`src/rtl/equiv_sweep_ctrl.sv`:
```
// Clocked sweep sequencer that drives every input combination to N_FUNC original/simplified
// function pairs and accumulates mismatches. Optional first-fail capture: EQV_FIRST_FAIL_EN.
module equiv_sweep_ctrl #(
    parameter int N_IN   = 2,
    parameter int N_FUNC = 5,
    parameter int FF_W   = (N_FUNC > 1) ? $clog2(N_FUNC) : 1
) (
    input  logic              clk,
    input  logic              rst_n,
    input  logic              start,
    input  logic              abort,
    input  logic [N_FUNC-1:0] f_orig,
    input  logic [N_FUNC-1:0] f_simp,
    output logic [N_IN-1:0]   vec,
    output logic              busy,
    output logic              done,
    output logic              pass,
    output logic [N_FUNC-1:0] fail_mask,
    output logic [N_IN:0]     err_cnt
`ifdef EQV_FIRST_FAIL_EN
    ,
    output logic              ff_valid,
    output logic [N_IN-1:0]   ff_vec,
    output logic [FF_W-1:0]   ff_idx
`endif
);

    // state   | meaning
    // S_IDLE  | waiting for start; results of the last sweep held
    // S_SWEEP | one input vector per cycle, mismatches accumulated on each edge
    typedef enum logic {S_IDLE = 1'b0, S_SWEEP = 1'b1} state_t;

    localparam logic [N_IN-1:0] VEC_LAST = '1;

    state_t            r_state, w_state_nxt;
    logic [N_IN-1:0]   r_vec, w_vec_nxt;
    logic              r_busy, w_busy_nxt;
    logic              r_done, w_done_nxt;
    logic              r_pass, w_pass_nxt;
    logic [N_FUNC-1:0] r_fail_mask, w_fail_mask_nxt;
    logic [N_IN:0]     r_err_cnt, w_err_cnt_nxt;

    logic [N_FUNC-1:0] w_mm;
    logic              w_any_mm;
    logic              w_last;
    logic              w_accept;

    assign w_mm     = f_orig ^ f_simp;
    assign w_any_mm = |w_mm;
    assign w_last   = (r_vec == VEC_LAST);
    assign w_accept = (r_state == S_IDLE) && start && !abort;

    always_ff @(posedge clk or negedge rst_n) begin
        if (!rst_n) begin
            r_state <= S_IDLE;
        end else begin
            r_state <= w_state_nxt;
        end
    end

    always_comb begin
        w_state_nxt = r_state;
        case (r_state)
            S_IDLE:  if (w_accept) w_state_nxt = S_SWEEP;
            S_SWEEP: if (abort || w_last) w_state_nxt = S_IDLE;
            default: w_state_nxt = S_IDLE;
        endcase
    end

    always_comb begin
        w_vec_nxt       = r_vec;
        w_busy_nxt      = r_busy;
        w_done_nxt      = 1'b0;
        w_pass_nxt      = r_pass;
        w_fail_mask_nxt = r_fail_mask;
        w_err_cnt_nxt   = r_err_cnt;
        case (r_state)
            S_IDLE: begin
                if (w_accept) begin
                    w_vec_nxt       = '0;
                    w_fail_mask_nxt = '0;
                    w_err_cnt_nxt   = '0;
                    w_busy_nxt      = 1'b1;
                    w_pass_nxt      = 1'b0;
                end
            end
            S_SWEEP: begin
                if (abort) begin
                    // partial fail_mask/err_cnt are left visible for debug
                    w_vec_nxt  = '0;
                    w_busy_nxt = 1'b0;
                    w_pass_nxt = 1'b0;
                end else begin
                    w_fail_mask_nxt = r_fail_mask | w_mm;
                    w_err_cnt_nxt   = r_err_cnt + {{N_IN{1'b0}}, w_any_mm};
                    if (w_last) begin
                        w_vec_nxt  = '0;
                        w_busy_nxt = 1'b0;
                        w_done_nxt = 1'b1;
                        w_pass_nxt = ~|(r_fail_mask | w_mm);
                    end else begin
                        w_vec_nxt = r_vec + 1'b1;
                    end
                end
            end
            default: begin
                w_vec_nxt  = '0;
                w_busy_nxt = 1'b0;
            end
        endcase
    end

    always_ff @(posedge clk or negedge rst_n) begin
        if (!rst_n) begin
            r_vec       <= '0;
            r_busy      <= 1'b0;
            r_done      <= 1'b0;
            r_pass      <= 1'b0;
            r_fail_mask <= '0;
            r_err_cnt   <= '0;
        end else begin
            r_vec       <= w_vec_nxt;
            r_busy      <= w_busy_nxt;
            r_done      <= w_done_nxt;
            r_pass      <= w_pass_nxt;
            r_fail_mask <= w_fail_mask_nxt;
            r_err_cnt   <= w_err_cnt_nxt;
        end
    end

    assign vec       = r_vec;
    assign busy      = r_busy;
    assign done      = r_done;
    assign pass      = r_pass;
    assign fail_mask = r_fail_mask;
    assign err_cnt   = r_err_cnt;

`ifdef EQV_FIRST_FAIL_EN
    logic            r_ff_valid;
    logic [N_IN-1:0] r_ff_vec;
    logic [FF_W-1:0] r_ff_idx;
    logic [FF_W-1:0] w_low_idx;

    // scan from the top so the lowest mismatching index is the one left standing
    always_comb begin
        w_low_idx = '0;
        for (int i = N_FUNC - 1; i >= 0; i--) begin
            if (w_mm[i]) w_low_idx = FF_W'(i);
        end
    end

    always_ff @(posedge clk or negedge rst_n) begin
        if (!rst_n) begin
            r_ff_valid <= 1'b0;
            r_ff_vec   <= '0;
            r_ff_idx   <= '0;
        end else if (w_accept) begin
            r_ff_valid <= 1'b0;
            r_ff_vec   <= '0;
            r_ff_idx   <= '0;
        end else if (r_state == S_SWEEP && !abort && w_any_mm && !r_ff_valid) begin
            r_ff_valid <= 1'b1;
            r_ff_vec   <= r_vec;
            r_ff_idx   <= w_low_idx;
        end
    end

    assign ff_valid = r_ff_valid;
    assign ff_vec   = r_ff_vec;
    assign ff_idx   = r_ff_idx;
`endif

endmodule

```
`config.mk`:
```
export PLATFORM = ihp-sg13g2
export DESIGN_NAME = equiv_sweep_ctrl
export DESIGN_NICKNAME = d
export VERILOG_FILES = /design/src/rtl/equiv_sweep_ctrl.sv
export SDC_FILE = /design/constraint.sdc
export NUM_CORES = 1
export LEC_CHECK = 0
export ABC_CLOCK_PERIOD_IN_PS = 1500
export BUFFER_PORTS_ARGS = -buffer_cell sg13g2_buf_2
export CORE_AREA = 20 20 88 91
export CTS_CLUSTER_SIZE = 7
export DETAILED_ROUTE_END_ITERATION = 7
export DIE_AREA = 0 0 108 111
export GPL_TIMING_DRIVEN = 0
export SLEW_MARGIN = 20
export SYNTH_ARGS = -nofsm -noshare
export SYNTH_HDL_FRONTEND = slang
export SYNTH_SLANG_ARGS = --single-unit
```
`constraint.sdc`:
```
create_clock -name clk -period 1.5 [get_ports clk]
set_clock_uncertainty 0.1 [all_clocks]
set_input_delay 0.225 -clock clk [delete_from_list [all_inputs] [get_ports clk]]
set_output_delay 0.225 -clock clk [all_outputs]
set_load 0.05 [all_outputs]
```
# [Word level (Yosys, flattened, before mapping)]
# Index checks and enable logic that the tools add are counted.
[word_totals] register_bits=14 input_bits=14 output_inout_bits=13 word_cells=49
[op_classes] add_sub_neg=2 n_eq_ne=4 n_mux=24 bitwise_logic=3 reduce_logical=9
[op_table] op="1-bit two-way mux" n=11
[op_table] op="5-bit two-way mux" n=2
[op_table] op="5-bit case mux with 2 select lines" n=1
[op_table] op="5-bit OR reduction" n=2
[op_table] op="2-bit two-way mux" n=3
[op_table] op="3-bit two-way mux" n=2
[op_table] op="1-bit case mux with 2 select lines" n=3
[op_table] op="3-bit case mux with 2 select lines" n=1
[op_table] op="5-bit OR" n=1
[op_table] op="5-bit bitwise XOR" n=1
[op_table] op="2-bit inequality test (second input constant)" n=2
[op_table] op="2-bit case mux with 2 select lines" n=1
[op_table] op="2-bit AND reduction" n=2
[op_table] op="3-bit by 1-bit adder with 3-bit output" n=1
[op_table] op="3-bit by 2-bit inequality test with 1-bit output (second input constant)" n=1
[op_table] op="2-bit by 1-bit adder with 2-bit output (second input constant)" n=1
[op_table] op="2-bit equality test (second input constant)" n=1
[op_table] op="1-bit logical AND" n=2
[op_table] op="1-bit zero test" n=2
[op_table] op="1-bit logical OR" n=1
[op_table] op="1-bit inverter" n=1

# [Logic depth before layout (Yosys ltp)]
# Gate-level depths: netlist of run 1.
[logic_depth] ltp_word=7 mapped_depth=5 depth_no_buf=4

# [Worst setup path before layout of run 1]
# No wires, ideal clock.
[synth_path] path_kind="flip-flop to flip-flop" startpoint="register r_fail_mask[3] (netlist: fail_mask[3])" endpoint="register r_pass (netlist: pass)" setup_time_ns=0.129 t_arrival_ns=0.773 required_time_ns=1.271 setup_slack_ns=0.498 stages_incl_launch_ff=5 n_path_buf=0 period_less_slack_ns=1.002 cell_sequence="dfrbpq_1 or4_1 nor3_1 nand4_1 o21ai_1"
[synth_between] elab_chain_len=6
[synth_rtl] item="start: declaration" line="40" text="logic [N_FUNC-1:0] r_fail_mask, w_fail_mask_nxt;"
[synth_rtl] item="start signal: assignment" line="126" text="r_fail_mask <= w_fail_mask_nxt;"
[synth_rtl] item="5-bit OR" line="100" text="w_pass_nxt = ~|(r_fail_mask | w_mm);"
[synth_rtl] item="5-bit OR reduction" line="100"
[synth_rtl] item="1-bit zero test" line="100"
[synth_rtl] item="1-bit two-way mux" line="96" text="if (w_last) begin"
[synth_rtl] item="1-bit two-way mux" line="88" text="if (abort) begin"
[synth_rtl] item="1-bit case mux with 2 select lines" line="77" text="case (r_state)"
[synth_rtl] item="end signal: assignment" line="125" text="r_pass <= w_pass_nxt;"
[synth_rtl] item="end: declaration" line="39" text="logic r_pass, w_pass_nxt;"
# No other way between the ends. The select of a mux whose other input is x is not followed.
# A chain may end at the register's enable or synchronous reset.

# [Worst setup path in the final report of run 1]
[layout_path] startpoint="input abort" endpoint="register r_pass (netlist: pass)"
[layout_between] elab_chain_len=4 elab_cells_between_ends=7 classes_between="eq/ne: 2; mux: 2; reduce/logical: 3"
[layout_rtl] item="start: declaration" line="11" text="input logic abort,"
[layout_rtl] item="1-bit zero test" line="51" text="assign w_accept = (r_state == S_IDLE) && start && !abort;"
[layout_rtl] item="1-bit logical AND" line="51"
[layout_rtl] item="2-bit inequality test (no source line)"
[layout_rtl] item="2-bit AND reduction (no source line)"
# Several ways; a longest one is shown, not always the timed one.

==> results_dict.tcl, run 1 <==
set metrics [dict create \
    status "finished clean" \
    synth_area_um2 1320 \
    grt_max_degree 9 \
    synth_cell_types 24 \
    grt_pass1_vias 627 \
    cts-hold-fix-buffers 0 \
    slew_viol_final 0 \
    rows 18 \
    yosys-top-cells-count "dfrbpq_1, a21oi_1, nand3_1, o21ai_1, nor2_1" \
    vias 649 \
    area_delta_synth_final_pct 22.1 \
    irDropWorstVdd_mv 2.98 \
    routed_via_density 5.79 \
    drive_gt1_share_pct 29.5 \
    drc 0 \
    setup_ws_ps 464 \
    cts.sinks 14 \
    finalSetupTns_ps 0 \
    use_metal3_pct 5.24 \
    seqCellArea_um2 686 \
    holdCritStartpoint "abort" \
    grt_usage_pct 3.33 \
    cp-end-kind "register" \
    post-place-ws_ps 280 \
    clk_pin_slew_ps 80 \
    ant_nets 0 \
    initial_core_util_pct 28.6 \
    hold_violations 0 \
    place_congestion 0.526 \
    syn_avg_cell_area_um2 16.7 \
    drv_fanout 0 \
    syn_nets 93 \
    yosysMostFrequentCell "dfrbpq_1" \
    grtUsagemetal4_pct 0 \
    drtIter0Drc 63 \
    wire_per_inst_um 25.7 \
    cts_buffer_depth 2 \
    antenna_found_initial 0 \
    n_antenna_cell 0 \
    fill_cells 324 \
    post-route-min-period_ps 1040 \
    io_buffer_count 26 \
    nNetsFinal 128 \
    p_leak_uw 0.190 \
    maxCapViolCount 0 \
    core-area_um2 4600 \
    hp-class "input pin to register" \
    grt-ovfl-total 0 \
    timing.critical_path.arrival_ps 990 \
    p_per_area_nw_per_um2 540 \
    finalSetupViolCount 0 \
    cts_tree "built" \
    syn_inst 79 \
    yosysTopAreaCell "dfrbpq_1" \
    top_usage_layer "Metal2" \
    grt_util_metal2_pct 8.55 \
    fin_crit_sh_pct 69.1 \
    wl_mm 2.88 \
    timing.fmax_ghz 0.965 \
    synth_flop_cell "dfrbpq_1" \
    numCtsBuffers 3 \
    post_cts.repair.setup_buffers 0 \
    critPathMaxFanout 8 \
    die_w_um 108 \
    cts_resized 0 \
    firstDrtPassIters 4 \
    rsz0062_at_grt "no" \
    die_area_um2 12000 \
    ys_ff_latch 14 \
    tap_cells 0 \
    yosysSeqAreaShare_pct 52.0 \
    dpl.hpwl_mm 2.37 \
    relSlewSlack_pct 91.1 \
    multiInputGateArea_um2 590 \
    pin_count 27 \
    htree_levels 1 \
    grt_pass1_wl_mm 4.29 \
    timing.rr.start "r_state" \
    synth_area_leaders "dfrbpq_1, a21oi_1, xor2_1" \
    synth_top_area_share_pct 52.0 \
    ys_warn_count 1 \
    startpoint "abort" \
    startpoint_type "input pin" \
    die_y_um 111 \
    cp.required_ps 1450 \
    worstMarginPinSlew_ps 224 \
    insertion_delay_ps 180 \
    cts_root_buf "buf_2" \
    critPathKind "input pin to register" \
]
-- cells by family (layout without fill, tap and decap cells) --
family / after synthesis / count (layout) / synth area share [%]
simple gates: 29 / 29 / 20.5
compound gates: 22 / 22 / 16.2
mux: 1 / 1 / 1.38
flops: 14 / 14 / 52.0
xor+xnor: 6 / 6 / 6.60
buf+inv: 7 / 40 / 3.30
-- registers in the layout (all words and copies together) (netlist names) --
| signal | cells |
|---|---|
| busy | 1 |
| done | 1 |
| err_cnt | 3 |
| fail_mask | 5 |
| pass | 1 |
| r_state | 1 |
| vec | 2 |
-- cells in the final DEF, fill, tap and decap left out, types with 2 or more instances in the layout --
master / synthesis / layout
nand2b_1: 4 / 4
nor2_1: 6 / 6
xor2_1: 5 / 5
inv_1: 5 / 5
nand2_1: 2 / 2
a21oi_1: 11 / 11
o21ai_1: 7 / 7
buf_1: 1 / 5
nand4_1: 2 / 2
a21o_1: 2 / 2
dfrbpq_1: 14 / 14
nand3_1: 7 / 7
buf_2: 1 / 30
nor2b_1: 2 / 2
-- final timing paths --
path | cells after the start | slack (ps) | to
min in group asynchronous | 2 | 300 | err_cnt[1]
min reg2reg | 2 | 220 | pass
max in group asynchronous | 2 | 920 | busy
max reg2reg | 4 | 490 | err_cnt[2]
max | 7 | 460 | pass
min | 3 | 190 | err_cnt[1]
-- cell type report --
cell class | count | share of cell area [%]
sequential | 14 | 42.6
multi-input combinational | 58 | 36.6
timing repair buffer | 30 | 16.4
clock buffer | 3 | 1.69
inverter | 5 | 1.69
buffer | 2 | 1.01
-- layer usage --
metal   routed length [um]  vias up
Metal1                   -      350
Metal2                1510      282
Metal3                1280       17
Metal4                  89        0
Metal5                   0        -
-- critical path, stage by stage --
cell and delay [ps]:
buf_2 80, nand2b_1 80, buf_2 90, buf_1 150, a22oi_1 170, nand4_1 140, o21ai_1 60
-- metrics by stage --
stage,util [%],hold slack (ps),area [um2],std cells,power [uW]
2_1_floorplan,-,222,1320,79,701
3_3_place_gp,33.8,187,1550,105,761
3_5_place_dp,34.4,196,1580,109,769
4_1_cts,35.0,190,1610,112,874
5_1_grt,35.0,198,1610,112,899
6_report,35.0,187,1610,112,871
-- power by group --
part           switching [uW]  internal, uW
logic                     119          63.1
registers                25.7           548
clock network            74.7          40.4
total                     219           652
Power figures use the tool's default switching activity.
==> run 2, diff against run 1 <==
--- a/config.mk
+++ b/config.mk
@@ -5,7 +5,7 @@
 export SDC_FILE = /design/constraint.sdc
 export NUM_CORES = 1
 export LEC_CHECK = 0
-export ABC_CLOCK_PERIOD_IN_PS = 1500
+export ABC_CLOCK_PERIOD_IN_PS = 900
 export BUFFER_PORTS_ARGS = -buffer_cell sg13g2_buf_2
 export CORE_AREA = 20 20 88 91
 export CTS_CLUSTER_SIZE = 7
==> constraint.sdc (replaced) <==
create_clock -name clk -period 0.9 [get_ports clk]
set_clock_uncertainty 0.1 [all_clocks]
set_input_delay 0.135 -clock clk [delete_from_list [all_inputs] [get_ports clk]]
set_output_delay 0.135 -clock clk [all_outputs]
set_load 0.05 [all_outputs]
==> run 2 against run 1 <==
Effect of this change:
- the flow now finishes with violations (negative setup slack)
- die area unchanged
- non-clock buffer count increased by 5
- sequential share of layout area decreased by 2.0 points
- wire length increased by 13%
- setup slack got worse by 530 ps
- total power increased by 74%
- sequential cell count unchanged
- final cell count increased by 5.4%
- register-to-register slack got worse by 550 ps
- via count increased by 7.9%
- clock power increased by 81%
- first-iteration DRC count unchanged
==> results_dict.tcl, run 2 (synthesis gave the netlist of run 1 again) <==
set metrics [dict create \
    finalSetupTns_ps -125 \
    grt_usage_pct 3.86 \
    power_switching_uw 382 \
    crit_family "simple AND/OR/NAND/NOR gates" \
    drtIter0Drc 63 \
    startpoint_type "register" \
    final_common_cell "buf_2" \
    finalSetupViolCount 4 \
    timing.critical_path.arrival_ps 940 \
    path_cells "nor2b_2, nand3_1, a21oi_2, mux2_1" \
    finish.utilization_pct 37.6 \
    fin_crit_sh_pct 107 \
    htree_levels 1 \
    ant_nets 0 \
    wire_per_inst_um 27.5 \
    cts_root_buf "buf_2" \
    relSlewSlack_pct 90.8 \
    timing.rr.start "r_state" \
    layout_common_cells "buf_2, a21oi_1, buf_1, dfrbpq_2" \
    die_area_um2 12000 \
    grt_pass1_wl_mm 4.98 \
    firstDrtPassIters 4 \
    post-route-min-period_ps 963 \
    nNetsFinal 133 \
    initial_core_util_pct 28.6 \
    die_w_um 108 \
    cp.required_ps 870 \
    die_y_um 111 \
    hp-class "input pin to register" \
    irDropWorstVdd_mv 2.81 \
    grt_max_degree 9 \
    pwr-share-seq_pct 63.9 \
    critPathMaxFanout 5 \
    numCtsBuffers 3 \
    clk_pin_slew_ps 80 \
    core-area_um2 4600 \
    vias 700 \
    drive_gt1_share_pct 39.8 \
    grt_pass1_vias 740 \
    holdCritStartpoint "start" \
    maxCapViolCount 0 \
    critPathSlowestCell "dfrbpq_2" \
    cts_tree "built" \
    place_area_um2 1600 \
    wl_mm 3.25 \
    startpoint "r_state" \
    n_antenna_cell 0 \
    violations "negative setup slack" \
    rsz0062_at_grt "yes" \
    p_int_uw 1130 \
    cts.sinks 14 \
    largest_reg_flops 5 \
    grt-ovfl-total 0 \
    drc 0 \
    antenna_found_initial 0 \
    insertion_delay_ps 180 \
    drv_fanout 0 \
    place_congestion 0.529 \
    cp_num_buf_inv 0 \
    cts_buffer_depth 2 \
    status "finished, violations left" \
    critPathKind "register to register" \
    hold_violations 0 \
    rows 18 \
    routed_via_density 5.93 \
    r2r_cells 4 \
    swShare_pct 25.2 \
    whs_path_depth 3 \
    p_per_area_nw_per_um2 875 \
    area_delta_synth_final_pct 31.2 \
    pin_count 27 \
    combPwrFrac_pct 22.4 \
    clkPwrFrac_pct 13.7 \
    cp-end-kind "register" \
    max_stage_delay_ps 230 \
    worstMarginPinSlew_ps 231 \
    cts-hold-fix-buffers 0 \
    dpl.hpwl_mm 2.57 \
    timing.fmax_ghz 1.04 \
    fin_area_um2 1730 \
    setup_ws_ps -63.4 \
    slew_viol_final 0 \
    p_leak_uw 0.186 \
    worst-path-stages 4 \
    fill_cells 307 \
    tap_cells 0 \
    io_buffer_count 26 \
]
==> run 2: worst min-delay path, cell delays in order <==
cell and delay, ps:
buf_2 70, o21ai_1 110, nor2b_1 40
==> run 2: path summary, 6_finish.rpt <==
check / slack, ps / to
min in group asynchronous: 220 / err_cnt[1]
worst max-delay path: -60 / err_cnt[2]
max in group asynchronous: 410 / err_cnt[0]
worst max register to register: -60 / err_cnt[2]
worst min register to register: 210 / busy
worst min-delay path: 100 / r_state
==> run 2: stage by stage <==
| step | instances | hold slack, ps | worst slack [ps] | power, uW |
|---|---|---|---|---|
| after floorplan | 79 | 132 | -7.87 | 1180 |
| after global placement | 105 | 188 | -140 | 1280 |
| after detailed placement | 109 | 192 | -283 | 1300 |
| after CTS | 117 | 95.1 | -8.07 | 1510 |
| after global routing | 118 | 80.1 | -79.7 | 1580 |
| final | 118 | 103 | -63.4 | 1510 |
==> run 2: power groups by stage <==
stage               clock network [uW]  logic [uW]  registers (uW)
floorplan                            0         104            1080
global placement                     0         301             983
detailed placement                   0         310             988
CTS                                215         327             966
global route                       244         362             971
finish                             208         339             967
==> run 2: cell type report <==
type,instances,area (um2),share of cell area [%]
multi-input cells,58,601,34.7
repair buffers,35,348,20.1
inverters,5,29.0,1.68
plain buffers,2,16.3,0.943
flip-flops and latches,14,702,40.6
clock buffers,4,34.5,1.99
==> run 2: per-layer routing <==
metal	GRT usage (%)	routed length, um	up-vias
Metal1	-	-	363
Metal2	10.4	1750	321
Metal3	5.77	1400	16
Metal4	0	92	0
Metal5	0	0	-
==> run 2: timing repair <==
action,in CTS,in global routing
hold endpoints to repair,0,0
gates resized for setup,6,5
setup buffers,4,1
setup endpoints to repair,8,7
pin swaps,3,1
==> run 3, diff against run 2 <==
--- a/config.mk
+++ b/config.mk
@@ -12,6 +12,7 @@
 export DETAILED_ROUTE_END_ITERATION = 7
 export DIE_AREA = 0 0 108 111
 export GPL_TIMING_DRIVEN = 0
+export SKIP_CTS_REPAIR_TIMING = 1
 export SLEW_MARGIN = 20
 export SYNTH_ARGS = -nofsm -noshare
 export SYNTH_HDL_FRONTEND = slang
==> run 3 against run 2 <==
Effect of this change:
- register-to-register slack gained 30 ps
- wire length shrank 2.0%
- die area is the same
- combinational power shrank 4%
- utilization shrank 0.95 points
- sequential share of layout area grew 1.0 points
- setup slack gained 30 ps
- final cell count shrank 0.85%
- maximum frequency grew 3.2%
- the flow still finishes with violations (negative setup slack)
- global-route usage shrank 0.077 points
- first-iteration DRC count shrank 21%
- highest routed layer unchanged
- critical path type is now input pin to register
==> results_dict.tcl, run 3 (synthesis gave the netlist of run 1 again) <==
set metrics [dict create \
    largest_reg_flops 5 \
    drive_gt1_share_pct 39.3 \
    clk_pin_slew_ps 80 \
    setup_ws_ps -33.2 \
    grt_usage_pct 3.78 \
    n_antenna_cell 0 \
    hp-class "input pin to register" \
    nNetsFinal 132 \
    numCtsBuffers 3 \
    dpl.hpwl_mm 2.57 \
    antenna_found_initial 0 \
    cts_buffer_depth 2 \
    status "finished, violations left" \
    timing.fmax_ghz 1.07 \
    grt_pass1_vias 734 \
    grt-ovfl-total 0 \
    drc 0 \
    vias 717 \
    routed_via_density 6.13 \
    initial_core_util_pct 28.6 \
    hold_violations 0 \
    finalSetupTns_ps -59.3 \
    fill_cells 306 \
    p_leak_uw 0.188 \
    maxCapViolCount 0 \
    cts.sinks 14 \
    violations "negative setup slack" \
    final_common_cell "buf_2" \
    cts_root_buf "buf_2" \
    drtIter0Drc 50 \
    layout_common_cells "buf_2, a21oi_1, dfrbpq_2" \
    cts_tree "built" \
    ant_nets 0 \
    startpoint_type "input pin" \
    wire_per_inst_um 27.2 \
    fin_crit_sh_pct 104 \
    tap_cells 0 \
    irDropWorstVdd_mv 1.98 \
    critPathKind "input pin to register" \
    rsz0062_at_grt "yes" \
    die_w_um 108 \
    drv_fanout 0 \
    place_congestion 0.529 \
    relSlewSlack_pct 91.2 \
    wl_mm 3.18 \
    grt_max_degree 9 \
    io_buffer_count 26 \
    die_area_um2 12000 \
    timing.critical_path.arrival_ps 890 \
    cp-end-kind "register" \
    post-route-min-period_ps 933 \
    slew_viol_final 0 \
    insertion_delay_ps 180 \
    worstMarginPinSlew_ps 221 \
    die_y_um 111 \
    cp.required_ps 860 \
    critPathMaxFanout 8 \
    finalSetupViolCount 2 \
    htree_levels 1 \
    post-place-ws_ps -283 \
    firstDrtPassIters 4 \
    p_per_area_nw_per_um2 888 \
    grt_pass1_wl_mm 4.87 \
    area_delta_synth_final_pct 27.9 \
    rows 18 \
    core-area_um2 4600 \
    pin_count 27 \
]
[run 3: area by class of cell]
class | count | area (um2) | share of cell area [%]
sequential | 14 | 702 | 41.6
multi-input combinational | 58 | 593 | 35.2
timing repair buffer | 34 | 312 | 18.5
clock buffer | 4 | 34.5 | 2.04
inverter | 5 | 27.2 | 1.61
buffer | 2 | 18.1 | 1.08
[run 3: final timing paths]
| kind | slack, ps | cells past startpoint | startpoint | to |
|---|---|---|---|---|
| setup / recovery | -30 | 7 | abort | pass |
| hold / removal | 100 | 3 | start | r_state |
| max in group asynchronous | 410 | 2 | rst_n | err_cnt[0] |
| hold reg to reg | 210 | 2 | busy | busy |
| min in group asynchronous | 220 | 2 | rst_n | err_cnt[1] |
| setup reg to reg | -30 | 4 | r_state | err_cnt[2] |
[run 3: critical path: stages]
cell and delay, ps:
buf_2 80, nand2b_1 90, buf_2 90, buf_2 120, a22oi_1 150, nand4_1 160
o21ai_1 60
[run 3: stage by stage]
stage	util, %	std cells	total power, uW	hold WS [ps]	instance area (um2)
after CTS	35.5	113	1490	94.9	1640
final	36.6	117	1500	104	1690
after detailed placement	34.8	109	1300	192	1600
after floorplan	-	79	1180	132	1340
after global placement	34.2	105	1280	188	1570
after global routing	36.6	117	1560	80.1	1690
[run 3: metal layers]
layer | global-route usage [%] | part of all wire [%] | wire length [um] | up-vias
Metal2 | 9.91 | 52 | 1670 | 333
Metal5 | 0 | 0 | 0 | -
Metal3 | 5.83 | 44 | 1410 | 22
Metal1 | - | - | - | 362
Metal4 | 0 | 3.0 | 97 | 0
[run 3: where the power goes]
group | switching [uW] | internal (uW)
combinational | 206 | 118
sequential | 43.1 | 925
clock | 127 | 79.6
